<file path="src/rtl/bitfusion_seq_ctrl.sv">
// Sequencer for the BitFusion systolic array: it latches a job's configuration and
// generates the diagonally skewed read-enable wavefronts, the accumulator clear and
// the completion pulse.
module bitfusion_seq_ctrl #(
    parameter int ARRAY_SIZE = 2,
    parameter int K_W        = 8,
    parameter int DRAIN_CYC  = 2
) (
    input  logic                             clk,
    input  logic                             nRST,
    input  logic                             start,
    input  logic                             abort,
    input  logic [2:0]                       input_bitwidth,
    input  logic [2:0]                       weight_bitwidth,
    input  logic [K_W-1:0]                   k_len,
    output logic [2:0]                       cfg_input_bitwidth,
    output logic [2:0]                       cfg_weight_bitwidth,
    output logic [ARRAY_SIZE-1:0]            input_rd_en,
    output logic [ARRAY_SIZE*ARRAY_SIZE-1:0] weight_rd_en,
    output logic [ARRAY_SIZE-1:0]            acc_clear,
    output logic                             busy,
    output logic                             done,
    output logic                             obuf_valid,
    output logic                             cfg_error
);
    localparam int N  = ARRAY_SIZE;
    localparam int TW = K_W + $clog2(2 * N);
    localparam int DW = (DRAIN_CYC > 0) ? $clog2(DRAIN_CYC + 1) : 1;
    localparam logic [DW-1:0] D_LAST = DW'((DRAIN_CYC > 0) ? DRAIN_CYC - 1 : 0);
    localparam logic [TW-1:0] SKEW   = TW'(2 * (N - 1));

    typedef enum logic [2:0] {
        ST_IDLE, ST_CLEAR, ST_STREAM, ST_DRAIN, ST_DONE
    } state_t;

    state_t          state_reg, state_next;
    logic [TW-1:0]   t_reg, t_next;
    logic [DW-1:0]   d_reg, d_next;
    logic [K_W-1:0]  k_reg, k_next;
    logic [2:0]      cfg_ib_next, cfg_wb_next;
    logic            err_next;
    logic            accept_window, start_legal, stream_next, busy_next;
    logic [N-1:0]    in_en_next;
    logic [N*N-1:0]  w_en_next;

    assign accept_window = ((state_reg == ST_IDLE) || (state_reg == ST_DONE)) && start && !abort;
    assign start_legal   = (input_bitwidth <= 3'd3) && (weight_bitwidth <= 3'd3) && (k_len != '0);

    always_comb begin
        state_next  = state_reg;
        t_next      = t_reg;
        d_next      = d_reg;
        k_next      = k_reg;
        cfg_ib_next = cfg_input_bitwidth;
        cfg_wb_next = cfg_weight_bitwidth;
        err_next    = 1'b0;
        case (state_reg)
            ST_IDLE, ST_DONE: begin
                state_next = ST_IDLE;
                if (accept_window) begin
                    if (start_legal) begin
                        state_next  = ST_CLEAR;
                        k_next      = k_len;
                        cfg_ib_next = input_bitwidth;
                        cfg_wb_next = weight_bitwidth;
                    end else begin
                        err_next = 1'b1;
                    end
                end
            end
            ST_CLEAR: begin
                t_next     = '0;
                state_next = abort ? ST_IDLE : ST_STREAM;
            end
            ST_STREAM: begin
                if (abort) begin
                    state_next = ST_IDLE;
                end else if (t_reg == TW'(k_reg) + SKEW - TW'(1)) begin
                    d_next     = '0;
                    state_next = (DRAIN_CYC == 0) ? ST_DONE : ST_DRAIN;
                end else begin
                    t_next = t_reg + TW'(1);
                end
            end
            ST_DRAIN: begin
                if (abort) begin
                    state_next = ST_IDLE;
                end else if (d_reg == D_LAST) begin
                    state_next = ST_DONE;
                end else begin
                    d_next = d_reg + DW'(1);
                end
            end
            default: state_next = ST_IDLE;
        endcase
    end

    assign stream_next = (state_next == ST_STREAM);
    assign busy_next   = (state_next == ST_CLEAR) || stream_next || (state_next == ST_DRAIN);

    // Enables are decoded from the upcoming state/counter so the registered outputs line up with it.
    generate
        for (genvar gi = 0; gi < N; gi++) begin : g_row
            assign in_en_next[gi] = stream_next && (t_next >= TW'(gi))
                                    && (t_next < TW'(gi) + TW'(k_next));
        end
        for (genvar gi = 0; gi < N * N; gi++) begin : g_pe
            localparam int DIAG = (gi / N) + (gi % N);
            assign w_en_next[gi] = stream_next && (t_next >= TW'(DIAG))
                                   && (t_next < TW'(DIAG) + TW'(k_next));
        end
    endgenerate

    always_ff @(posedge clk or negedge nRST) begin
        if (!nRST) begin
            state_reg           <= ST_IDLE;
            t_reg               <= '0;
            d_reg               <= '0;
            k_reg               <= '0;
            cfg_input_bitwidth  <= '0;
            cfg_weight_bitwidth <= '0;
            input_rd_en         <= '0;
            weight_rd_en        <= '0;
            acc_clear           <= '0;
            busy                <= 1'b0;
            done                <= 1'b0;
            obuf_valid          <= 1'b0;
            cfg_error           <= 1'b0;
        end else begin
            state_reg           <= state_next;
            t_reg               <= t_next;
            d_reg               <= d_next;
            k_reg               <= k_next;
            cfg_input_bitwidth  <= cfg_ib_next;
            cfg_weight_bitwidth <= cfg_wb_next;
            input_rd_en         <= in_en_next;
            weight_rd_en        <= w_en_next;
            acc_clear           <= (state_next == ST_CLEAR) ? '1 : '0;
            busy                <= busy_next;
            done                <= (state_next == ST_DONE);
            obuf_valid          <= (state_next == ST_DONE);
            cfg_error           <= err_next;
        end
    end
endmodule

</file>
<file path="config.mk">
export PLATFORM = ihp-sg13g2
export DESIGN_NAME = bitfusion_seq_ctrl
export DESIGN_NICKNAME = d
export VERILOG_FILES = /design/src/rtl/bitfusion_seq_ctrl.sv
export SDC_FILE = /design/constraint.sdc
export NUM_CORES = 1
export LEC_CHECK = 0
export BUFFER_PORTS_ARGS = -buffer_cell sg13g2_buf_2
export CAP_MARGIN = 10
export CORE_MARGIN = 22
export CORE_UTILIZATION = 55
export CTS_BUF_LIST = sg13g2_buf_8 sg13g2_buf_16
export CTS_CLUSTER_SIZE = 4
export DETAILED_ROUTE_END_ITERATION = 6
export HOLD_SLACK_MARGIN = 0.08
export PLACE_DENSITY = 0.83
export SLEW_MARGIN = 20
export SYNTH_ARGS = -nofsm -noshare
export SYNTH_HDL_FRONTEND = slang
export SYNTH_SLANG_ARGS = --single-unit
export TNS_END_PERCENT = 30
</file>
<file path="constraint.sdc">
create_clock -name clk -period 2 [get_ports clk]
set_clock_uncertainty 0.1 [all_clocks]
set_input_delay 0.2 -clock clk [delete_from_list [all_inputs] [get_ports clk]]
set_output_delay 0.2 -clock clk [all_outputs]
set_load 0.02 [all_outputs]
</file>
==> results, run 1 <==
- The cell sitting at the root of the clock tree is a buf_8.
- In the global route stage, overall resource usage came out at 0.0905.
- The delay of the slowest cell on the worst path is about 190 ps.
- The region available for standard cell placement spans ~10000 um2.
- The final number of max-transition violations is 0.
- Setup violations remaining at the end of the flow were counted as 3.
- The fraction of the cycle the final worst path needs is 1.16.
- The synthesized design contains 35 register bits.
- The die covers roughly 21000 um2.
- The via count of the first global-routing pass is approximately 3500.
- At the worst endpoint, the required time is ~1900 ps.
- The critical path is of the reg -> reg type.
- In this run the remaining antenna-violating nets after routing total 0.
- After the flow finishes, the layout carries non-filler instances totaling around 580.
- The highest net fanout along the worst path is 6.
- Counting distinct cell types in the post-synthesis netlist gives 40.
- The clock latency reported for the late side of the worst-skew pair is around 170 ps.
- The number of antenna violations at the first check in global routing is 0.
- At the end of the flow the core is filled with cells to 0.713.
- The power density normalized to cell area is 366 nW/um2.
- The number of cells after detailed placement is 554.
- For this run, design rule violations remaining after detail routing come to 0.
- The startpoint of the worst hold path is input_bitwidth[1].
- The checks that failed: negative setup slack.
- The number of hold buffers added after cts is 0.
- Power comes to roughly 2.6 mW.
- The DRC marker count from the first detailed-route iteration is around 370.
- Synthesis produced a netlist with a net count of about 430.
- The clock input transition at the sequential cells of the worst setup and hold paths is around 30 ps.
- Summing every instance area after synthesis gives about 5600 um2.
- The class of the most critical hold timing path is in -> reg.
- The flip-flop count of the largest register after layout is 10.
- The number of buffers inserted by port buffering is 35.
- Counting every instance in the synthesized netlist gives 413.
- The placed wire-length estimate after detailed placement is 11000 um.
- In this run the critical register-to-register path is captured at weight_rd_en[3].
- The largest net degree at the start of global routing is 9.
- The floorplan step set the die width to about 140 um.
- For this design, the slowest cell found on the critical path is dfrbpq_2.
- Setup repair after global routing could not meet its margin everywhere.
- The peak ir drop on the vdd network is 0.00257 V.
- The clock tree synthesis step divided the H-tree into 3 levels.
- In this run the tightest slew margin relative to its limit is 0.893.
- The number of max-fanout violations in the final report is 0.
- The clock sink count is 35.
- The layout-stage area growth over the synthesis result is 26.2%.
- At the end of routability-driven placement, the weighted congestion stood at approximately 0.53.
- The critical path goes through buf_2 > xor2_1 > buf_1 > nor4_1 > a221oi_1 > nor4_2 > buf_2 > buf_1 > nor2_1 > nor4_2 > nand4_1 > a21oi_1 > or3_1 > nand4_1 > a221oi_1.
- The y dimension of the die is around 140 um.
- The share of layout cells above drive strength 1 is 0.184.
- The final route contains a little under 4000 vias.
- Leaving out fill and tap cells, the most frequent cell in the layout is buf_1.
- For this run, the post-layout net count is 597.
- The register-to-register setup slack is -330 ps.
- The flow ran to the end, but the final reports show violations.
- The number of antenna diodes in the final layout is 0.
- After floorplanning, the core was divided into 26 placement rows.
- The worst setup path is launched from a flop.
- The CTS buffer count is 9.
- Pin placement for this block handled 36 I/O pins.
- The critical path arrival is 2260 ps.
- The number of vias per cell after detailed routing is between 6 and 7.
- The worst hold path passes through 2 cells.
- The worst slack on hold paths is around 120 ps.
- The reported max-cap violation count is 0.
- The first global-routing pass estimated ~22000 um of wire.
- The initial standard-cell utilization of the core is 0.565.
- Summed over all cells, the static leakage comes to 232 nW.
- The count of final hold-check violations is 0.
- The worst flop-to-flop path startpoint is k_reg[3].
- The worst slack at placement is -364 ps.
- The average instance area after synthesis is around 13 um2.
- Summed over all nets, wire length on Metal3 after detailed routing comes to 6140 um.
- The detailed-route wire length per cell is 24.9 um.
- The number of buffers and inverters on the critical path is 4.
- The routed design uses ~1500 um of Metal4 wire.
- The flow inserted 0 tap cells.
- After layout, the worst setup slack is -328 ps.
- The endpoint type of the worst setup path is a flop.
- The maximum clock frequency is 430 MHz.
- The category of cells accounting for the largest share of critical-path delay is simple AND/OR/NAND/NOR gates.
- The total detailed-routing wirelength is 14500 um.
- The sequential cell area fraction in the yosys report is 0.308.
- In the final routing, the length of wire on Metal2 measures 6790 um.
- For this run, the number of Yosys warnings is 1.
- The clock passes through at most 2 buffers.
- The total overflow left after global routing is 0.
- For the worst flop-to-flop path, the logic depth is 15.
- The clock tree from TritonCTS is done.
- In the layout the commonest cells are 133 x buf_1, 52 x buf_2, 37 x nor2_1, 33 x o21ai_1, 33 x dfrbpq_1.
- For the pin with the worst max-slew slack, the measured transition is 270 ps.
- The routed design could run at a clock period as short as about 2300 ps.
- The endpoint with the worst hold slack is cfg_input_bitwidth[1].
- The total iterations of the first detailed-routing run is 5.
-- synth_stat cells, drive strengths merged --
master | n | area share
nor2 | 43 | 0.059
buf | 39 | 0.081
nand2 | 36 | 0.049
dfrbpq | 35 | 0.31
o21ai | 33 | 0.054
inv | 28 | 0.031
and2 | 26 | 0.042
a21oi | 22 | 0.037
a221oi | 14 | 0.036
nand3 | 14 | 0.023
nand4 | 14 | 0.027
mux2 | 12 | 0.039
nor3 | 12 | 0.022
a22oi | 11 | 0.021
xnor2 | 11 | 0.029
nor4 | 9 | 0.027
a21o | 8 | 0.018
and4 | 8 | 0.021
nand2b | 8 | 0.014
nor2b | 8 | 0.014
or2 | 7 | 0.012
xor2 | 6 | 0.016
and3 | 3 | 0.0068
or3 | 3 | 0.0068
nand3b | 2 | 0.0046
or4 | 1 | 0.0026
-- cell families after synthesis --
kind of cell / count (synthesis) / synth area share
and+or+nand+nor: 194 / 0.330
DFF: 35 / 0.308
AOI/OAI and AO/OA: 88 / 0.167
xor gates and xnor gates: 17 / 0.0443
buffers and inverters: 67 / 0.112
muxes: 12 / 0.0391
-- through the flow --
stage	TNS, ps	cell area, um2
3_3_place_gp	-588	6590
4_1_cts	-680	6900
5_1_grt	-1250	7030
3_5_place_dp	-991	6590
2_1_floorplan	0	5570
6_report	-921	7030
-- cell type report --
cell class,instances,area [um2]
sequential,35,1720
clock buffer,9,212
inverter,28,174
clock inverter,5,27.2
multi-input combinational,311,3290
timing repair buffer,194,1610
fill,432,2830
-- worst max-delay path by stage --
stage	from	endpoint	slack [ps]	cells after the start
floorplan	k_reg[1]	weight_rd_en[3]	1	15
global placement	k_reg[1]	weight_rd_en[3]	-230	13
detailed placement	k_reg[1]	weight_rd_en[3]	-360	14
CTS	k_reg[1]	weight_rd_en[3]	-240	14
global route	k_reg[3]	weight_rd_en[2]	-400	16
finish	k_reg[3]	weight_rd_en[3]	-330	15
-- power by group --
part	internal, mW	switching, mW	total (mW)
combinational	0.393	0.507	0.900
sequential	1.07	0.0479	1.11
clock	0.338	0.220	0.558
total	1.80	0.775	2.57
-- worst register-to-register path: stages (launching register included) --
cell	delay, ps
dfrbpq_2	190
buf_2	90
xor2_1	130
buf_1	100
nor4_1	180
a221oi_1	120
nor4_2	190
buf_2	160
buf_1	80
nor2_1	40
nor4_2	180
nand4_1	120
a21oi_1	120
or3_1	130
nand4_1	130
a221oi_1	150
-- per-layer routing --
metal	up-vias	GRT usage	share of wire
Metal4	18	0.0118	0.10
Metal1	1799	-	-
Metal3	265	0.135	0.42
Metal2	1763	0.229	0.47
Metal5	-	0	0.0045
-- timing repair --
action	CTS	global route
setup buffers	5	9
gates resized for setup	6	15
pin swaps	9	22
gates cloned	0	0
endpoints found under the setup margin	3	4
No activity file was read; power rests on OpenSTA's default activity.
==> run 2: changes to the inputs <==
--- a/config.mk
+++ b/config.mk
@@ -9,7 +9,6 @@
 export CAP_MARGIN = 10
 export CORE_MARGIN = 22
 export CORE_UTILIZATION = 55
-export CTS_BUF_LIST = sg13g2_buf_8 sg13g2_buf_16
 export CTS_CLUSTER_SIZE = 4
 export DETAILED_ROUTE_END_ITERATION = 6
 export HOLD_SLACK_MARGIN = 0.08
==> run 2 against run 1 <==
- the flow still finishes with violations (negative setup slack)
- largest power group unchanged
- setup slack improved by 23 ps
- combinational power down 0.6%
- die area unchanged
- largest cell class unchanged
- via count fell by 1.1%
- sequential power is essentially flat
- wire length is 1.1% lower
==> results, run 2 (synthesized netlist as in run 1, its figures left out) <==
- The run finished, with violations left.
- The final reports fail on negative setup slack.
- The DRC marker count from the first detailed-route iteration is 311 (-17%).
- The peak ir drop on the vdd network is 0.00528 V (+110%).
- The number of max-fanout violations in the final report is 0 (unchanged).
- The global routing usage summed across all routing layers is 0.0923 (+0.00184).
- The placed wire-length estimate after detailed placement is 11000 um (unchanged).
- The y dimension of the die came to 145 um (unchanged).
- The tap cell count was 0 (unchanged).
- The max-slew headroom at the worst pin is 0.894 (+0.00160).
- The total power after layout is 2.37 mW (-7.7%).
- The initial standard-cell utilization of the core is 0.565 (unchanged).
- The transition time of the tightest slew-check pin came to 266 ps (-4.02 ps).
- The total number of cells along the worst setup path is 13 (-2).
- The number of buffers inserted by port buffering is 35 (unchanged).
- The clock root buffer master is buf_4.
- The register-to-register setup slack was -300 ps (+20 ps).
- Traced cell by cell, the critical path runs through and4_2 > buf_1 > a21o_1 > nand4_1 > nor4_2 > buf_2 > o21ai_1 > or3_1 > a221oi_1 > o21ai_1 > a221oi_1 > o21ai_1 > and4_1.
- The global-route wire length before repair is 22400 um (+2.6%).
- The reported max-cap violation count came to 0 (unchanged).
- The delay of the slowest cell on the worst path is 220 ps (+30 ps).
- The launching instance or port of the critical path is k_reg[0].
- The largest net degree at the start of global routing is 9 (unchanged).
- The number of antenna violations at the first check in global routing came to 0 (unchanged).
- The clock input transition at the sequential cells of the worst setup and hold paths was 50 ps (+20 ps).
- The count of filler cells inserted in the layout was 440 (+1.9%).
- The number of antenna repair diodes is 0 (unchanged).
- The worst flop-to-flop path startpoint is k_reg[0].
- The maximum clock frequency is 434 MHz (+1.0%).
- The via count of the first global-routing pass is 3612 (+2.0%).
- The category of cells accounting for the largest share of critical-path delay is simple AND/OR/NAND/NOR gates.
- The floorplan row count came to 26 (unchanged).
- The flip-flop count of the largest register after layout came to 10 (unchanged).
- The Metal3 track demand over resource is 0.133 (-0.00181).
- The final critical-path setup slack was -305 ps (+23.2 ps).
- The area occupied by registers is 1720 um2 (+0.21%).
- The via count of the routed design is 3804 (-1.1%).
- The final number of max-transition violations came to 0 (unchanged).
- The class of the most critical hold timing path is in -> reg.
- The final RePlAce weighted congestion is 0.529 (unchanged).
- The clock latency reported for the late side of the worst-skew pair was 230 ps (+60 ps).
- The deepest clock path buffer count is 2 (unchanged).
- The number of vias per cell after detailed routing is 6.51 (-1.4%).
- The number of endpoints failing setup at the final stage is 3 (unchanged).
- The highest net fanout along the worst path came to 6 (unchanged).
- The endpoint type of the worst setup path is a flop.
- The CTS buffer count was 9 (unchanged).
- The width of the die is 145 um (unchanged).
- The number of remaining DRC errors was 0 (unchanged).
- The slowest stage of the critical path is the nor4_2 cell.
- The worst setup path is of the reg -> reg kind.
- The detailed-route wire length per cell is 24.5 um (-1.5%).
- The total detailed-routing wirelength was 14300 um (-1.1%).
- The clock tree from TritonCTS is done.
- The most critical setup path has its endpoint at weight_rd_en[2].
- The critical path arrival is 2310 ps (+50 ps).
- The Metal2 usage in global routing was 0.240 (+0.0109).
- The leading cell type in the layout, fill and taps excluded is buf_1.
- The clock sink count came to 35 (unchanged).
- The clock period minus worst slack came to 2300 ps (-23.2 ps).
- The endpoint identified for the worst register-to-register timing path is weight_rd_en[2].
- The area taken by multi-input logic gates is 3270 um2 (-0.39%).
- The fraction of the cycle the final worst path needs is 1.15 (-0.0116).
- The area growth from synthesis to layout is 25.5%.
- The power density normalized to cell area is 339 nW/um2 (-7.3%).
- In this design, the critical path's most frequently occurring cell is o21ai_1.
- The count of final hold-check violations is 0 (unchanged).
- The H-tree depth reported by CTS is 3 (unchanged).
- The worst slack at placement is -364 ps (unchanged).
- The global routing Metal4 resource utilization is 0.0118 (unchanged).
- Setup repair after global routing could not meet its margin everywhere.
- The busiest layer in global routing is Metal2.
- The top-level port count is 36 (unchanged).
- The total iterations of the first detailed-routing run was 7 (+2).
- The count of nets left with antenna violations after detail routing is 0 (unchanged).
- The startpoint kind of the worst setup timing path is a flop.
- The number of nets in the final layout came to 599 (+0.34%).
- In the layout the commonest cells are 129 x buf_1, 54 x buf_2, 38 x nor2_1, 33 x o21ai_1, 32 x nand2_1.
- The residual overflow from global routing is 0 (unchanged).
- The number of cell instances on the worst register-to-register path came to 13 (-2).
- The core outline area is 9860 um2 (unchanged).
- The number of buffers and inverters on the critical path is 2 (-2).
- The leakage power total is 231 nW (-0.37%).
- The share of layout cells above drive strength 1 is 0.188 (+0.00451).
- The required time at the worst-slack endpoint is 2010 ps (+70 ps).
- The area of the die is 20900 um2 (unchanged).
run 2: cell types whose count changed in the layout (fill, tap and decap cells not counted), sizes merged:
| cell | delta |
|---|---|
| dlygate4sd3 | +4 |
| buf | -2 |
run 2: what timing repair did:
| item | in CTS | in global routing |
|---|---|---|
| setup buffers | 9 | 4 |
| hold buffers | 4 | 0 |
| resized for setup | 12 | 11 |
| hold endpoints to repair | 4 | 0 |
| pin swaps | 20 | 19 |
| setup endpoints to repair | 3 | 4 |
run 2: per-layer routing:
metal,share of wire,wire (um)
Metal3,0.41,5910
Metal4,0.093,1340
Metal2,0.49,6990
Metal5,0.0043,61
run 2: tightest hold or removal path, cell delays in order:
cell     delay, ps
buf_2           60
buf_1           70
nand3_1         50
a21oi_1         30
run 2: report_power, final:
group          switching (mW)  total [mW]  internal (mW)
Sequential             0.0487        1.11           1.06
Combinational           0.502       0.895          0.392
Clock                   0.192       0.365          0.173
run 2: final cells by class:
class | instances | area share
flip-flops and latches | 35 | 0.246
repair buffers | 196 | 0.238
inverters | 28 | 0.0249
clock inverters | 5 | 0.00389
multi-input cells | 311 | 0.468
clock buffers | 9 | 0.0187
run 2: worst min path at each step:
stage	startpoint	to	slack [ps]	cells past startpoint
3_5_place_dp	cfg_weight_bitwidth[2]	cfg_weight_bitwidth[2]	170	1
6_report	start	cfg_error	110	4
4_1_cts	start	cfg_error	100	4
3_3_place_gp	cfg_input_bitwidth[2]	cfg_input_bitwidth[2]	160	1
2_1_floorplan	d_reg[1]	d_reg[1]	160	2
5_1_grt	nRST	weight_rd_en[0]	120	1
run 2: metrics by stage:
step | hold WS (ps) | instance area (um2) | TNS (ps) | instances | util
2_1_floorplan | 157 | 5570 | 0 | 413 | -
3_3_place_gp | 164 | 6590 | -588 | 554 | 0.669
3_5_place_dp | 168 | 6590 | -991 | 554 | 0.669
4_1_cts | 96.6 | 6950 | -497 | 581 | 0.705
5_1_grt | 115 | 7000 | -1140 | 584 | 0.710
6_report | 111 | 7000 | -819 | 584 | 0.710
